[src/rtl/multi_cycle_ctrl.sv]
// Main control FSM for the multi-cycle RV32I core.
// Moore decode of datapath controls; only pc_write also depends on the ALU zero flag.
module multi_cycle_ctrl #(
    parameter int unsigned STATE_W = 4
) (
    input  logic       clk,
    input  logic       rst,
    input  logic [6:0] op,
    input  logic       zero,
    output logic       pc_write,
    output logic       adr_src,
    output logic       mem_write,
    output logic       ir_write,
    output logic [1:0] result_src,
    output logic [1:0] alu_src_a,
    output logic [1:0] alu_src_b,
    output logic [1:0] alu_op,
    output logic       reg_write,
    output logic       illegal
);

    localparam logic [STATE_W-1:0] FETCH    = STATE_W'(0);
    localparam logic [STATE_W-1:0] DECODE   = STATE_W'(1);
    localparam logic [STATE_W-1:0] MEMADR   = STATE_W'(2);
    localparam logic [STATE_W-1:0] MEMREAD  = STATE_W'(3);
    localparam logic [STATE_W-1:0] MEMWB    = STATE_W'(4);
    localparam logic [STATE_W-1:0] MEMWRITE = STATE_W'(5);
    localparam logic [STATE_W-1:0] EXECUTER = STATE_W'(6);
    localparam logic [STATE_W-1:0] EXECUTEI = STATE_W'(7);
    localparam logic [STATE_W-1:0] ALUWB    = STATE_W'(8);
    localparam logic [STATE_W-1:0] JALR     = STATE_W'(9);
    localparam logic [STATE_W-1:0] JAL      = STATE_W'(10);
    localparam logic [STATE_W-1:0] BEQ      = STATE_W'(11);

    localparam logic [6:0] OP_LOAD  = 7'b0000011;
    localparam logic [6:0] OP_STORE = 7'b0100011;
    localparam logic [6:0] OP_RTYPE = 7'b0110011;
    localparam logic [6:0] OP_ITYPE = 7'b0010011;
    localparam logic [6:0] OP_JAL   = 7'b1101111;
    localparam logic [6:0] OP_JALR  = 7'b1100111;
    localparam logic [6:0] OP_BEQ   = 7'b1100011;

    logic [STATE_W-1:0] state_q;
    logic [STATE_W-1:0] state_d;
    logic               pc_update;
    logic               branch;

    // State register; reset lands in FETCH so the fetch decode is visible while held.
    always_ff @(posedge clk or posedge rst) begin
        if (rst) begin
            state_q <= FETCH;
        end else begin
            state_q <= state_d;
        end
    end

    // Next-state selection; unreachable encodings fall back to FETCH.
    always_comb begin
        state_d = FETCH;
        case (state_q)
            FETCH: state_d = DECODE;
            DECODE: begin
                case (op)
                    OP_LOAD, OP_STORE: state_d = MEMADR;
                    OP_RTYPE:          state_d = EXECUTER;
                    OP_ITYPE:          state_d = EXECUTEI;
                    OP_JAL:            state_d = JAL;
                    OP_JALR:           state_d = JALR;
                    OP_BEQ:            state_d = BEQ;
                    default:           state_d = FETCH;
                endcase
            end
            MEMADR:   state_d = (op == OP_LOAD) ? MEMREAD : MEMWRITE;
            MEMREAD:  state_d = MEMWB;
            MEMWB:    state_d = FETCH;
            MEMWRITE: state_d = FETCH;
            EXECUTER: state_d = ALUWB;
            EXECUTEI: state_d = ALUWB;
            ALUWB:    state_d = FETCH;
            JALR:     state_d = JAL;
            JAL:      state_d = ALUWB;
            BEQ:      state_d = FETCH;
            default:  state_d = FETCH;
        endcase
    end

    // Per-state output decode; everything defaults to 0.
    always_comb begin
        adr_src    = 1'b0;
        mem_write  = 1'b0;
        ir_write   = 1'b0;
        result_src = 2'b00;
        alu_src_a  = 2'b00;
        alu_src_b  = 2'b00;
        alu_op     = 2'b00;
        reg_write  = 1'b0;
        illegal    = 1'b0;
        pc_update  = 1'b0;
        branch     = 1'b0;
        case (state_q)
            FETCH: begin
                ir_write   = 1'b1;
                alu_src_b  = 2'b10;
                result_src = 2'b10;
                pc_update  = 1'b1;
            end
            DECODE: begin
                // Branch/jal target is formed here regardless of opcode.
                alu_src_a = 2'b01;
                alu_src_b = 2'b01;
                case (op)
                    OP_LOAD, OP_STORE, OP_RTYPE, OP_ITYPE,
                    OP_JAL, OP_JALR, OP_BEQ: illegal = 1'b0;
                    default:                 illegal = 1'b1;
                endcase
            end
            MEMADR: begin
                alu_src_a = 2'b10;
                alu_src_b = 2'b01;
            end
            MEMREAD: begin
                adr_src = 1'b1;
            end
            MEMWB: begin
                result_src = 2'b01;
                reg_write  = 1'b1;
            end
            MEMWRITE: begin
                adr_src   = 1'b1;
                mem_write = 1'b1;
            end
            EXECUTER: begin
                alu_src_a = 2'b10;
                alu_op    = 2'b10;
            end
            EXECUTEI: begin
                alu_src_a = 2'b10;
                alu_src_b = 2'b01;
                alu_op    = 2'b10;
            end
            ALUWB: begin
                reg_write = 1'b1;
            end
            JALR: begin
                alu_src_a = 2'b10;
                alu_src_b = 2'b01;
            end
            JAL: begin
                // PC takes the target in ALUOut while the ALU forms the link value.
                alu_src_a = 2'b01;
                alu_src_b = 2'b10;
                pc_update = 1'b1;
            end
            BEQ: begin
                alu_src_a = 2'b10;
                alu_op    = 2'b01;
                branch    = 1'b1;
            end
            default: ;
        endcase
    end

    // The only Mealy term: a taken branch depends on the live zero flag.
    always_comb begin
        pc_write = pc_update | (branch & zero);
    end

endmodule

[config.mk]
export PLATFORM = asap7
export DESIGN_NAME = multi_cycle_ctrl
export DESIGN_NICKNAME = d
export VERILOG_FILES = /design/src/rtl/multi_cycle_ctrl.sv
export SDC_FILE = /design/constraint.sdc
export NUM_CORES = 1
export LEC_CHECK = 0
export BUFFER_PORTS_ARGS = -buffer_cell BUFx2_ASAP7_75t_R
export CAP_MARGIN = 20
export CORE_UTILIZATION = 25
export CORNER = TC
export DETAILED_ROUTE_END_ITERATION = 10
export PLACE_DENSITY = 0.44
export SYNTH_ARGS = -nofsm -noshare
export SYNTH_HDL_FRONTEND = slang
export SYNTH_SLANG_ARGS = --single-unit
[constraint.sdc]
# times in ps, capacitances in fF
create_clock -name clk -period 300 [get_ports clk]
set_input_delay 60 -clock clk [delete_from_list [all_inputs] [get_ports clk]]
set_output_delay 60 -clock clk [all_outputs]
set_load 10 [all_outputs]
==> results.toml, run 1 <==
[sta]
relSlewSlack_pct = 81.9
setup_slack_ps = 6.14
drv_slew = 0
clock_skew_ps = 1.11
post-route-period-util_pct = 98.0
final_hold_viol_count = 0
grt_setup_unrepaired = "true"
min_period_ps = 294
finalSetupViolations = 0
worst_pin_slew_ps = 58.0
max_freq_mhz = 3400
tns_ps = 0

[cells_and_area]
multiInputGateArea_um2 = 4.86
final_cells = 132
area_delta_synth_final_pct = 44.1
seq_area_um2 = 1.52
largest_register_ffs = 4
antennaDiodeCount = 0
largest-register = "state_q"
fillers = 171
final_area_um2 = 10.7
largestRegisters = "state_q x4"
layout-drive-gt1-share_pct = 54.3
layout.nets = 106

[power]
leakage_nw = 9.51
powerDensity_nw_per_um2 = 17700
irDropWorstVdd_mv = 5.70

[floorplan]
initial_utilization_pct = 26.7
die_h_um = 7.44
die_area_um2 = 55.4
core_area_um2 = 27.7
die_x_um = 7.44
io_pins = 24
core.rowCount = 19

[detailed_routing]
dr_wl_m4_um = 12
routed_wl_um = 168
dr.first_iter.drc_count = 19
wl_m2_um = 64
drc = 0
drt-pass1-iter-count = 2
routed-wl-m3_um = 83
antenna_left = 0
highest_layer = "M5"
viasPerCell = 5.11
wire_per_inst_um = 1.27
vias = 675

[hold_path]
hp-class = "input port to asynchronous set/reset pin"

[clock_network]
cts_sinks = 4
clk_pin_slew_ps = 9
root_buffer = "BUFx2"
clock_path_buffers = 2
insertion_delay_ps = 34
cts_tree = "built"
cts_max_level = 1
cts_made_buffers = 3
holdBufCountCts = 0

[logic_synthesis]
avgSynthCellArea_um2 = 0.116
synth_cells = 64
synth.distinct_cells = 27
synthDominantCellAreaShare_pct = 20.5
synth.area.top_cells = "DFFASRHQNx1 (20%), AND3x1 (12%), INVx1 (4.7%)"
synth-seq-area-share_pct = 20.5
synth.cell_area_um2 = 7.41
synth_warnings = 1
yosysTopAreaCell = "DFFASRHQNx1"
yosys_register_bits = 4

[worst_setup_path]
crit_arrival_ps = 234
worst-setup-path-type = "flip-flop to primary output"
cp_data_required_time_ps = 240
cp-end-kind = "primary output"
setup.worst_path.start_class = "flip-flop"
path_max_fanout = 5

[job]
cap_viol_max_count = 0

[global_route]
track_usage_pct = 3.93
grt_pass1_wl_um = 294
grt_max_degree = 15
overflow = 0
grt_pass1_vias = 698

[placement]
placed_area_um2 = 10.1
post-place-ws_ps = 28.3
place_congestion = 0.473
dp_cells = 127
port_buffers = 23
hpwl_um = 144

[run_status]
status = "complete, no violations"
[cell usage in the layout, fill, tap and decap left out, drive strengths merged]
| cell | netlist | final |
|---|---|---|
| AO21 | 4 | 4 |
| BUF | 6 | 33 |
| AOI221 | 1 | 1 |
| OR3 | 3 | 3 |
| XOR2 | 2 | 2 |
| AND5 | 1 | 1 |
| OA21 | 3 | 3 |
| AND2 | 2 | 2 |
| OR4 | 1 | 1 |
| AND3 | 11 | 11 |
| AND4 | 3 | 3 |
| OA211 | 2 | 2 |
| TIEHI | 1 | 4 |
| NOR2 | 4 | 4 |
| INV | 8 | 8 |
| NAND2 | 3 | 3 |
| AO221 | 1 | 1 |
| DFFASRHQN | 4 | 4 |
| OR2 | 1 | 1 |
| AO32 | 2 | 2 |
| XNOR2 | 1 | 1 |
[synthesized netlist by cell type]
cell         count
AND3x1          10
INVx1            8
DFFASRHQNx1      4
AND4x1           3
NAND2x1          3
NOR2x1           3
OA21x2           3
OR3x1            3
AND2x2           2
AO21x1           2
AO21x2           2
AO32x1           2
BUFx2            2
BUFx6f           2
OA211x2          2
XOR2x2           2
AND3x2           1
AND5x2           1
AO221x1          1
AOI221x1         1
BUFx3            1
BUFx4f           1
NOR2x2           1
OR2x2            1
OR4x1            1
TIEHIx1          1
XNOR2x2          1
[final cells by class]
| cell class | count | share of cell area [%] |
|---|---|---|
| flip-flops and latches | 4 | 14.2 |
| tie cells | 4 | 1.64 |
| repair buffers | 30 | 22.7 |
| inverters | 8 | 3.55 |
| clock buffers | 3 | 2.05 |
| multi-input cells | 45 | 45.5 |
| well taps | 38 | 10.4 |
[power by group]
group	total, mW	internal [mW]	switching (mW)	leakage (nW)
sequential	0.0205	0.0156	0.00491	0.606
clock	0.0160	0.0100	0.00593	0.205
combinational	0.152	0.0517	0.100	8.70
total	0.189	0.0773	0.111	9.51
[kinds of logic after synthesis]
family / Yosys count / share of synthesized area [%]
simple gates: 29 / 38.8
buf+inv: 14 / 13.4
compound gates: 13 / 20.3
flops: 4 / 20.5
xor+xnor: 3 / 6.50
other cells: 1 / 0.591
[timing repair]
action,4_1_cts,5_1_grt
gates resized for setup,5,4
setup buffers,1,1
endpoints found under the setup margin,5,6
[through the flow]
| step | hold slack [ps] | utilization (%) | power (mW) |
|---|---|---|---|
| 6_report | 29.9 | 38.5 | 0.189 |
| 5_1_grt | 33.6 | 38.5 | 0.195 |
| 4_1_cts | 30.5 | 37.9 | 0.186 |
| 3_5_place_dp | 66.4 | 36.5 | 0.165 |
| 3_3_place_gp | 66.1 | 36.5 | 0.165 |
| 2_1_floorplan | 47.5 | - | 0.145 |
[worst max-delay path, stage by stage (launching register included)]
cell	delay, ps
DFFASRHQNx1	72
BUFx3	33
XOR2x2	33
AND3x1	23
BUFx2	37
[path summary, 6_finish.rpt]
check                                           from                   end  slack, ps  cells after the start
worst min-delay path                             rst  state_q[1]$_DFF_PP0_         30                      2
worst max register to register  state_q[1]$_DFF_PP0_  state_q[3]$_DFF_PP0_         87                      4
max in group asynchronous                        rst  state_q[2]$_DFF_PP0_        258                      2
min in group clk                               op[4]  state_q[0]$_DFF_PP0_         74                      3
worst min register to register  state_q[3]$_DFF_PP0_  state_q[2]$_DFF_PP0_         95                      3
worst max-delay path            state_q[2]$_DFF_PP0_             reg_write          6                      4
[per-layer routing]
| layer | global-route usage, % | vias to the layer above |
|---|---|---|
| M7 | 0 | - |
| M6 | 0 | 0 |
| M5 | 1.77 | 0 |
| M4 | 1.38 | 10 |
| M3 | 8.07 | 34 |
| M2 | 7.87 | 350 |
| M1 | - | 281 |
Note: power is estimated with default switching activity, not from simulation.
==> inputs of run 2 (changes only) <==
BUFFER_PORTS_ARGS = not set   (was -buffer_cell BUFx2_ASAP7_75t_R)
DONT_BUFFER_PORTS = 1   (was not set)
PLACE_DENSITY = 0.37   (was 0.44)
==> results.toml, run 2 (synthesis results as in run 1) <==
[run_status]
status = "complete, no violations"

[detailed_routing]
vias = 629
dr.first_iter.drc_count = 21
viasPerCell = 5.42
drc = 0
wire_per_inst_um = 1.38
antenna_left = 0
routed_wl_um = 160
drt-pass1-iter-count = 2

[global_route]
overflow = 0
grt_pass1_vias = 644
grt_pass1_wl_um = 265
track_usage_pct = 3.66
grt_max_degree = 15

[cells_and_area]
area_delta_synth_final_pct = 29.1
final_common_cell = "BUFx3"
largestRegisters = "state_q x4"
antennaDiodeCount = 0
final_area_um2 = 9.56
largest_register_ffs = 4
layout.nets = 90
largest-register = "state_q"
layout-drive-gt1-share_pct = 42.3
final_cell_mix = "BUFx3 (12), AND3x1 (10), INVx1 (8)"
final_cells = 116

[clock_network]
cts_tree = "built"
cts_max_level = 1
clock_path_buffers = 2
root_buffer = "BUFx2"
cts_sinks = 4
cts_made_buffers = 3
clk_pin_slew_ps = 9
holdBufCountCts = 0
insertion_delay_ps = 34

[floorplan]
die_area_um2 = 55.4
initial_utilization_pct = 26.7
die_x_um = 7.44
core_area_um2 = 27.7
core.rowCount = 19
die_h_um = 7.44
io_pins = 24

[worst_setup_path]
worst-setup-path-type = "flip-flop to primary output"
crit_path_top_delay_cell = "DFFASRHQNx1"
setup.worst_path.start_class = "flip-flop"
r2r_cells = 5
crit_arrival_ps = 228
cp_data_required_time_ps = 240
slowest_delay_ps = 53
r2r_slack_ps = 67
path_max_fanout = 14
path_cells = "BUFx3 > AND2x2 > OA211x2 > AO21x2"
r2r_start = "state_q[2]$_DFF_PP0_"
cp_num_buf_inv = 1
crit_family = "compound AO/OA/AOI/OAI gates"
timing.rr.end = "state_q[3]$_DFF_PP0_"
cp-end-kind = "primary output"

[power]
leakage_nw = 8.33
irDropWorstVdd_mv = 7.19
powerDensity_nw_per_um2 = 18700

[sta]
relSlewSlack_pct = 79.0
tns_ps = 0
clock_skew_ps = 1.13
max_freq_mhz = 3470
drv_slew = 0
finalSetupViolations = 0
final_hold_viol_count = 0
grt_setup_unrepaired = "false"
post-route-period-util_pct = 96.1
worst_pin_slew_ps = 67.2
min_period_ps = 288

[placement]
hpwl_um = 133
placed_area_um2 = 9.17
dp_cells = 111
place_congestion = 0.471
port_buffers = 0

[job]
cap_viol_max_count = 0

[hold_path]
hp-class = "input port to asynchronous set/reset pin"
## run 2: cell count changes in the layout (fill, tap and decap cells not counted), sizes merged
cell,before,now
BUF,33,17
## run 2: final cells by class
cell class / instances / area, µm²
tie cells: 4 / 0.175
inverters: 8 / 0.350
flip-flops and latches: 4 / 1.52
clock buffers: 3 / 0.219
multi-input cells: 45 / 4.86
well taps: 38 / 1.11
fillers: 163 / 18.1
repair buffers: 14 / 1.34
## run 2: repair_timing
action / CTS / global route
endpoints found under the setup margin: 3 / 0
resized for setup: 0 / 0
setup buffers: 2 / 0
## run 2: worst max path at each step
stage / from / endpoint / cells after the start
2_1_floorplan: state_q[3]$_DFF_PP0_ / result_src[1] / 3
3_3_place_gp: state_q[2]$_DFF_PP0_ / illegal / 5
3_5_place_dp: state_q[2]$_DFF_PP0_ / illegal / 5
4_1_cts: state_q[3]$_DFF_PP0_ / pc_write / 4
5_1_grt: state_q[3]$_DFF_PP0_ / pc_write / 4
6_report: state_q[3]$_DFF_PP0_ / pc_write / 4
## run 2: per-stage QoR
stage | setup WS (ps) | utilization [%] | power [mW] | hold slack (ps)
floorplan | 4.49 | - | 0.145 | 47.5
global placement | 37.7 | 33.1 | 0.164 | 49.1
detailed placement | 36.0 | 33.1 | 0.164 | 49.1
CTS | 13.2 | 34.5 | 0.181 | 13.2
global route | 4.68 | 34.5 | 0.184 | 14.4
finish | 11.8 | 34.5 | 0.179 | 12.6
## run 2: power by group
group | internal [mW] | leakage, nW | switching, mW
Clock | 0.0100 | 0.205 | 0.00577
Combinational | 0.0460 | 7.52 | 0.0990
Sequential | 0.0156 | 0.606 | 0.00286
Total | 0.0716 | 8.33 | 0.108
## run 2: metal layers
| layer | vias to the layer above | GRT usage (%) | routed length [µm] |
|---|---|---|---|
| M6 | 0 | 0 | 0 |
| M1 | 249 | - | - |
| M5 | 0 | 2.96 | 16 |
| M4 | 21 | 0.725 | 12 |
| M3 | 34 | 7.30 | 74 |
| M2 | 325 | 6.97 | 56 |
| M7 | - | 0 | 0 |
==> inputs of run 3 (changes only) <==
clock period = 370 ps   (was 300 ps; I/O delays follow)
==> results.toml, run 3 (synthesis results as in run 1) <==
[sta]
setup_slack_ps = 36.9
tns_ps = 0
final_hold_viol_count = 0
min_period_ps = 333
post-route-period-util_pct = 90.0
finalSetupViolations = 0
grt_setup_unrepaired = "false"
clock_skew_ps = 1.16
worst_pin_slew_ps = 117
max_freq_mhz = 3000
drv_slew = 0
relSlewSlack_pct = 63.5

[placement]
hpwl_um = 132
place_congestion = 0.473
post-place-ws_ps = 73.5
port_buffers = 0
dp_cells = 105

[detailed_routing]
routed_wl_um = 165
drc = 0
antenna_left = 0
wire_per_inst_um = 1.53
viasPerCell = 5.63
drt-pass1-iter-count = 2
vias = 608
dr.first_iter.drc_count = 12

[job]
cap_viol_max_count = 0

[cells_and_area]
largest_register_ffs = 4
largest-register = "state_q"
final_common_cell = "AND3x1"
layout.nets = 82
layout-drive-gt1-share_pct = 35.7
largestRegisters = "state_q x4"
area_delta_synth_final_pct = 18.1
final_cells = 108
antennaDiodeCount = 0
final_cell_mix = "AND3x1 (10), INVx1 (8), BUFx3 (6)"

[global_route]
grt_pass1_vias = 626
grt_pass1_wl_um = 269
grt_max_degree = 15
overflow = 0
track_usage_pct = 3.75

[floorplan]
die_x_um = 7.44
die_h_um = 7.44
die_area_um2 = 55.4
io_pins = 24
initial_utilization_pct = 26.7
core_area_um2 = 27.7
core.rowCount = 19

[clock_network]
cts_setup_buffers = 0
cts_made_buffers = 3
ctsResizeCount = 0
cts_max_level = 1
holdBufCountCts = 0
clk_pin_slew_ps = 10
clock_path_buffers = 2
root_buffer = "BUFx2"
cts_sinks = 4
insertion_delay_ps = 34
cts_tree = "built"

[worst_setup_path]
cp-end-kind = "primary output"
cp_data_required_time_ps = 296
crit_arrival_ps = 259
worst-setup-path-type = "flip-flop to primary output"
setup.worst_path.start_class = "flip-flop"
path_max_fanout = 14

[power]
irDropWorstVdd_mv = 4.95
leakage_nw = 6.74
powerDensity_nw_per_um2 = 15300

[hold_path]
hp-class = "input port to asynchronous set/reset pin"

[run_status]
status = "complete, no violations"
-- run 3: cell types whose count changed in the layout (fill, tap and decap cells not counted) --
cell    before  now
BUFx6f       2    0
BUFx3       12    6
-- run 3: worst paths after layout --
check | startpoint | endpoint | slack, ps | cells after the start
max | state_q[3]$_DFF_PP0_ | alu_src_b[0] | 37 | 2
min reg2reg | state_q[0]$_DFF_PP0_ | state_q[2]$_DFF_PP0_ | 93 | 2
min in group clk | op[4] | state_q[0]$_DFF_PP0_ | 67 | 2
max in group asynchronous | rst | state_q[2]$_DFF_PP0_ | 332 | 1
max reg2reg | state_q[1]$_DFF_PP0_ | state_q[3]$_DFF_PP0_ | 120 | 4
min | rst | state_q[0]$_DFF_PP0_ | 27 | 1
-- run 3: critical path: stages (launching register included) --
cell and delay, ps:
DFFASRHQNx1 103, OA211x2 65, AO21x1 54
-- run 3: stage by stage --
step                      hold slack [ps]  power [mW]  utilization [%]  cell area [µm²]
final                                27.1       0.134             31.6             8.75
after global routing                 25.7       0.138             31.6             8.75
after CTS                            27.1       0.135             31.6             8.75
after detailed placement             63.5       0.121             30.8             8.53
after global placement               63.4       0.122             30.8             8.53
after floorplan                      61.5       0.117                -             7.54
-- run 3: power breakdown --
group / switching (mW) / internal (mW) / total [mW]
combinational: 0.0774 / 0.0272 / 0.105
clock: 0.00503 / 0.00814 / 0.0132
sequential: 0.00328 / 0.0126 / 0.0159
-- run 3: layout make-up --
type | count | area [µm²]
timing repair buffer | 6 | 0.525
tie | 4 | 0.175
fill | 162 | 19.0
inverter | 8 | 0.350
clock buffer | 3 | 0.219
multi-input combinational | 45 | 4.86
sequential | 4 | 1.52
tap | 38 | 1.11
-- run 3: layer usage --
layer  wire length [µm]  share of wire (%)  GRT usage, %
M2                   57                 35          7.30
M6                    0                  0             0
M4                   11                6.7         0.725
M3                   78                 47          7.41
M7                    0                  0             0
M5                   16                9.7          2.96
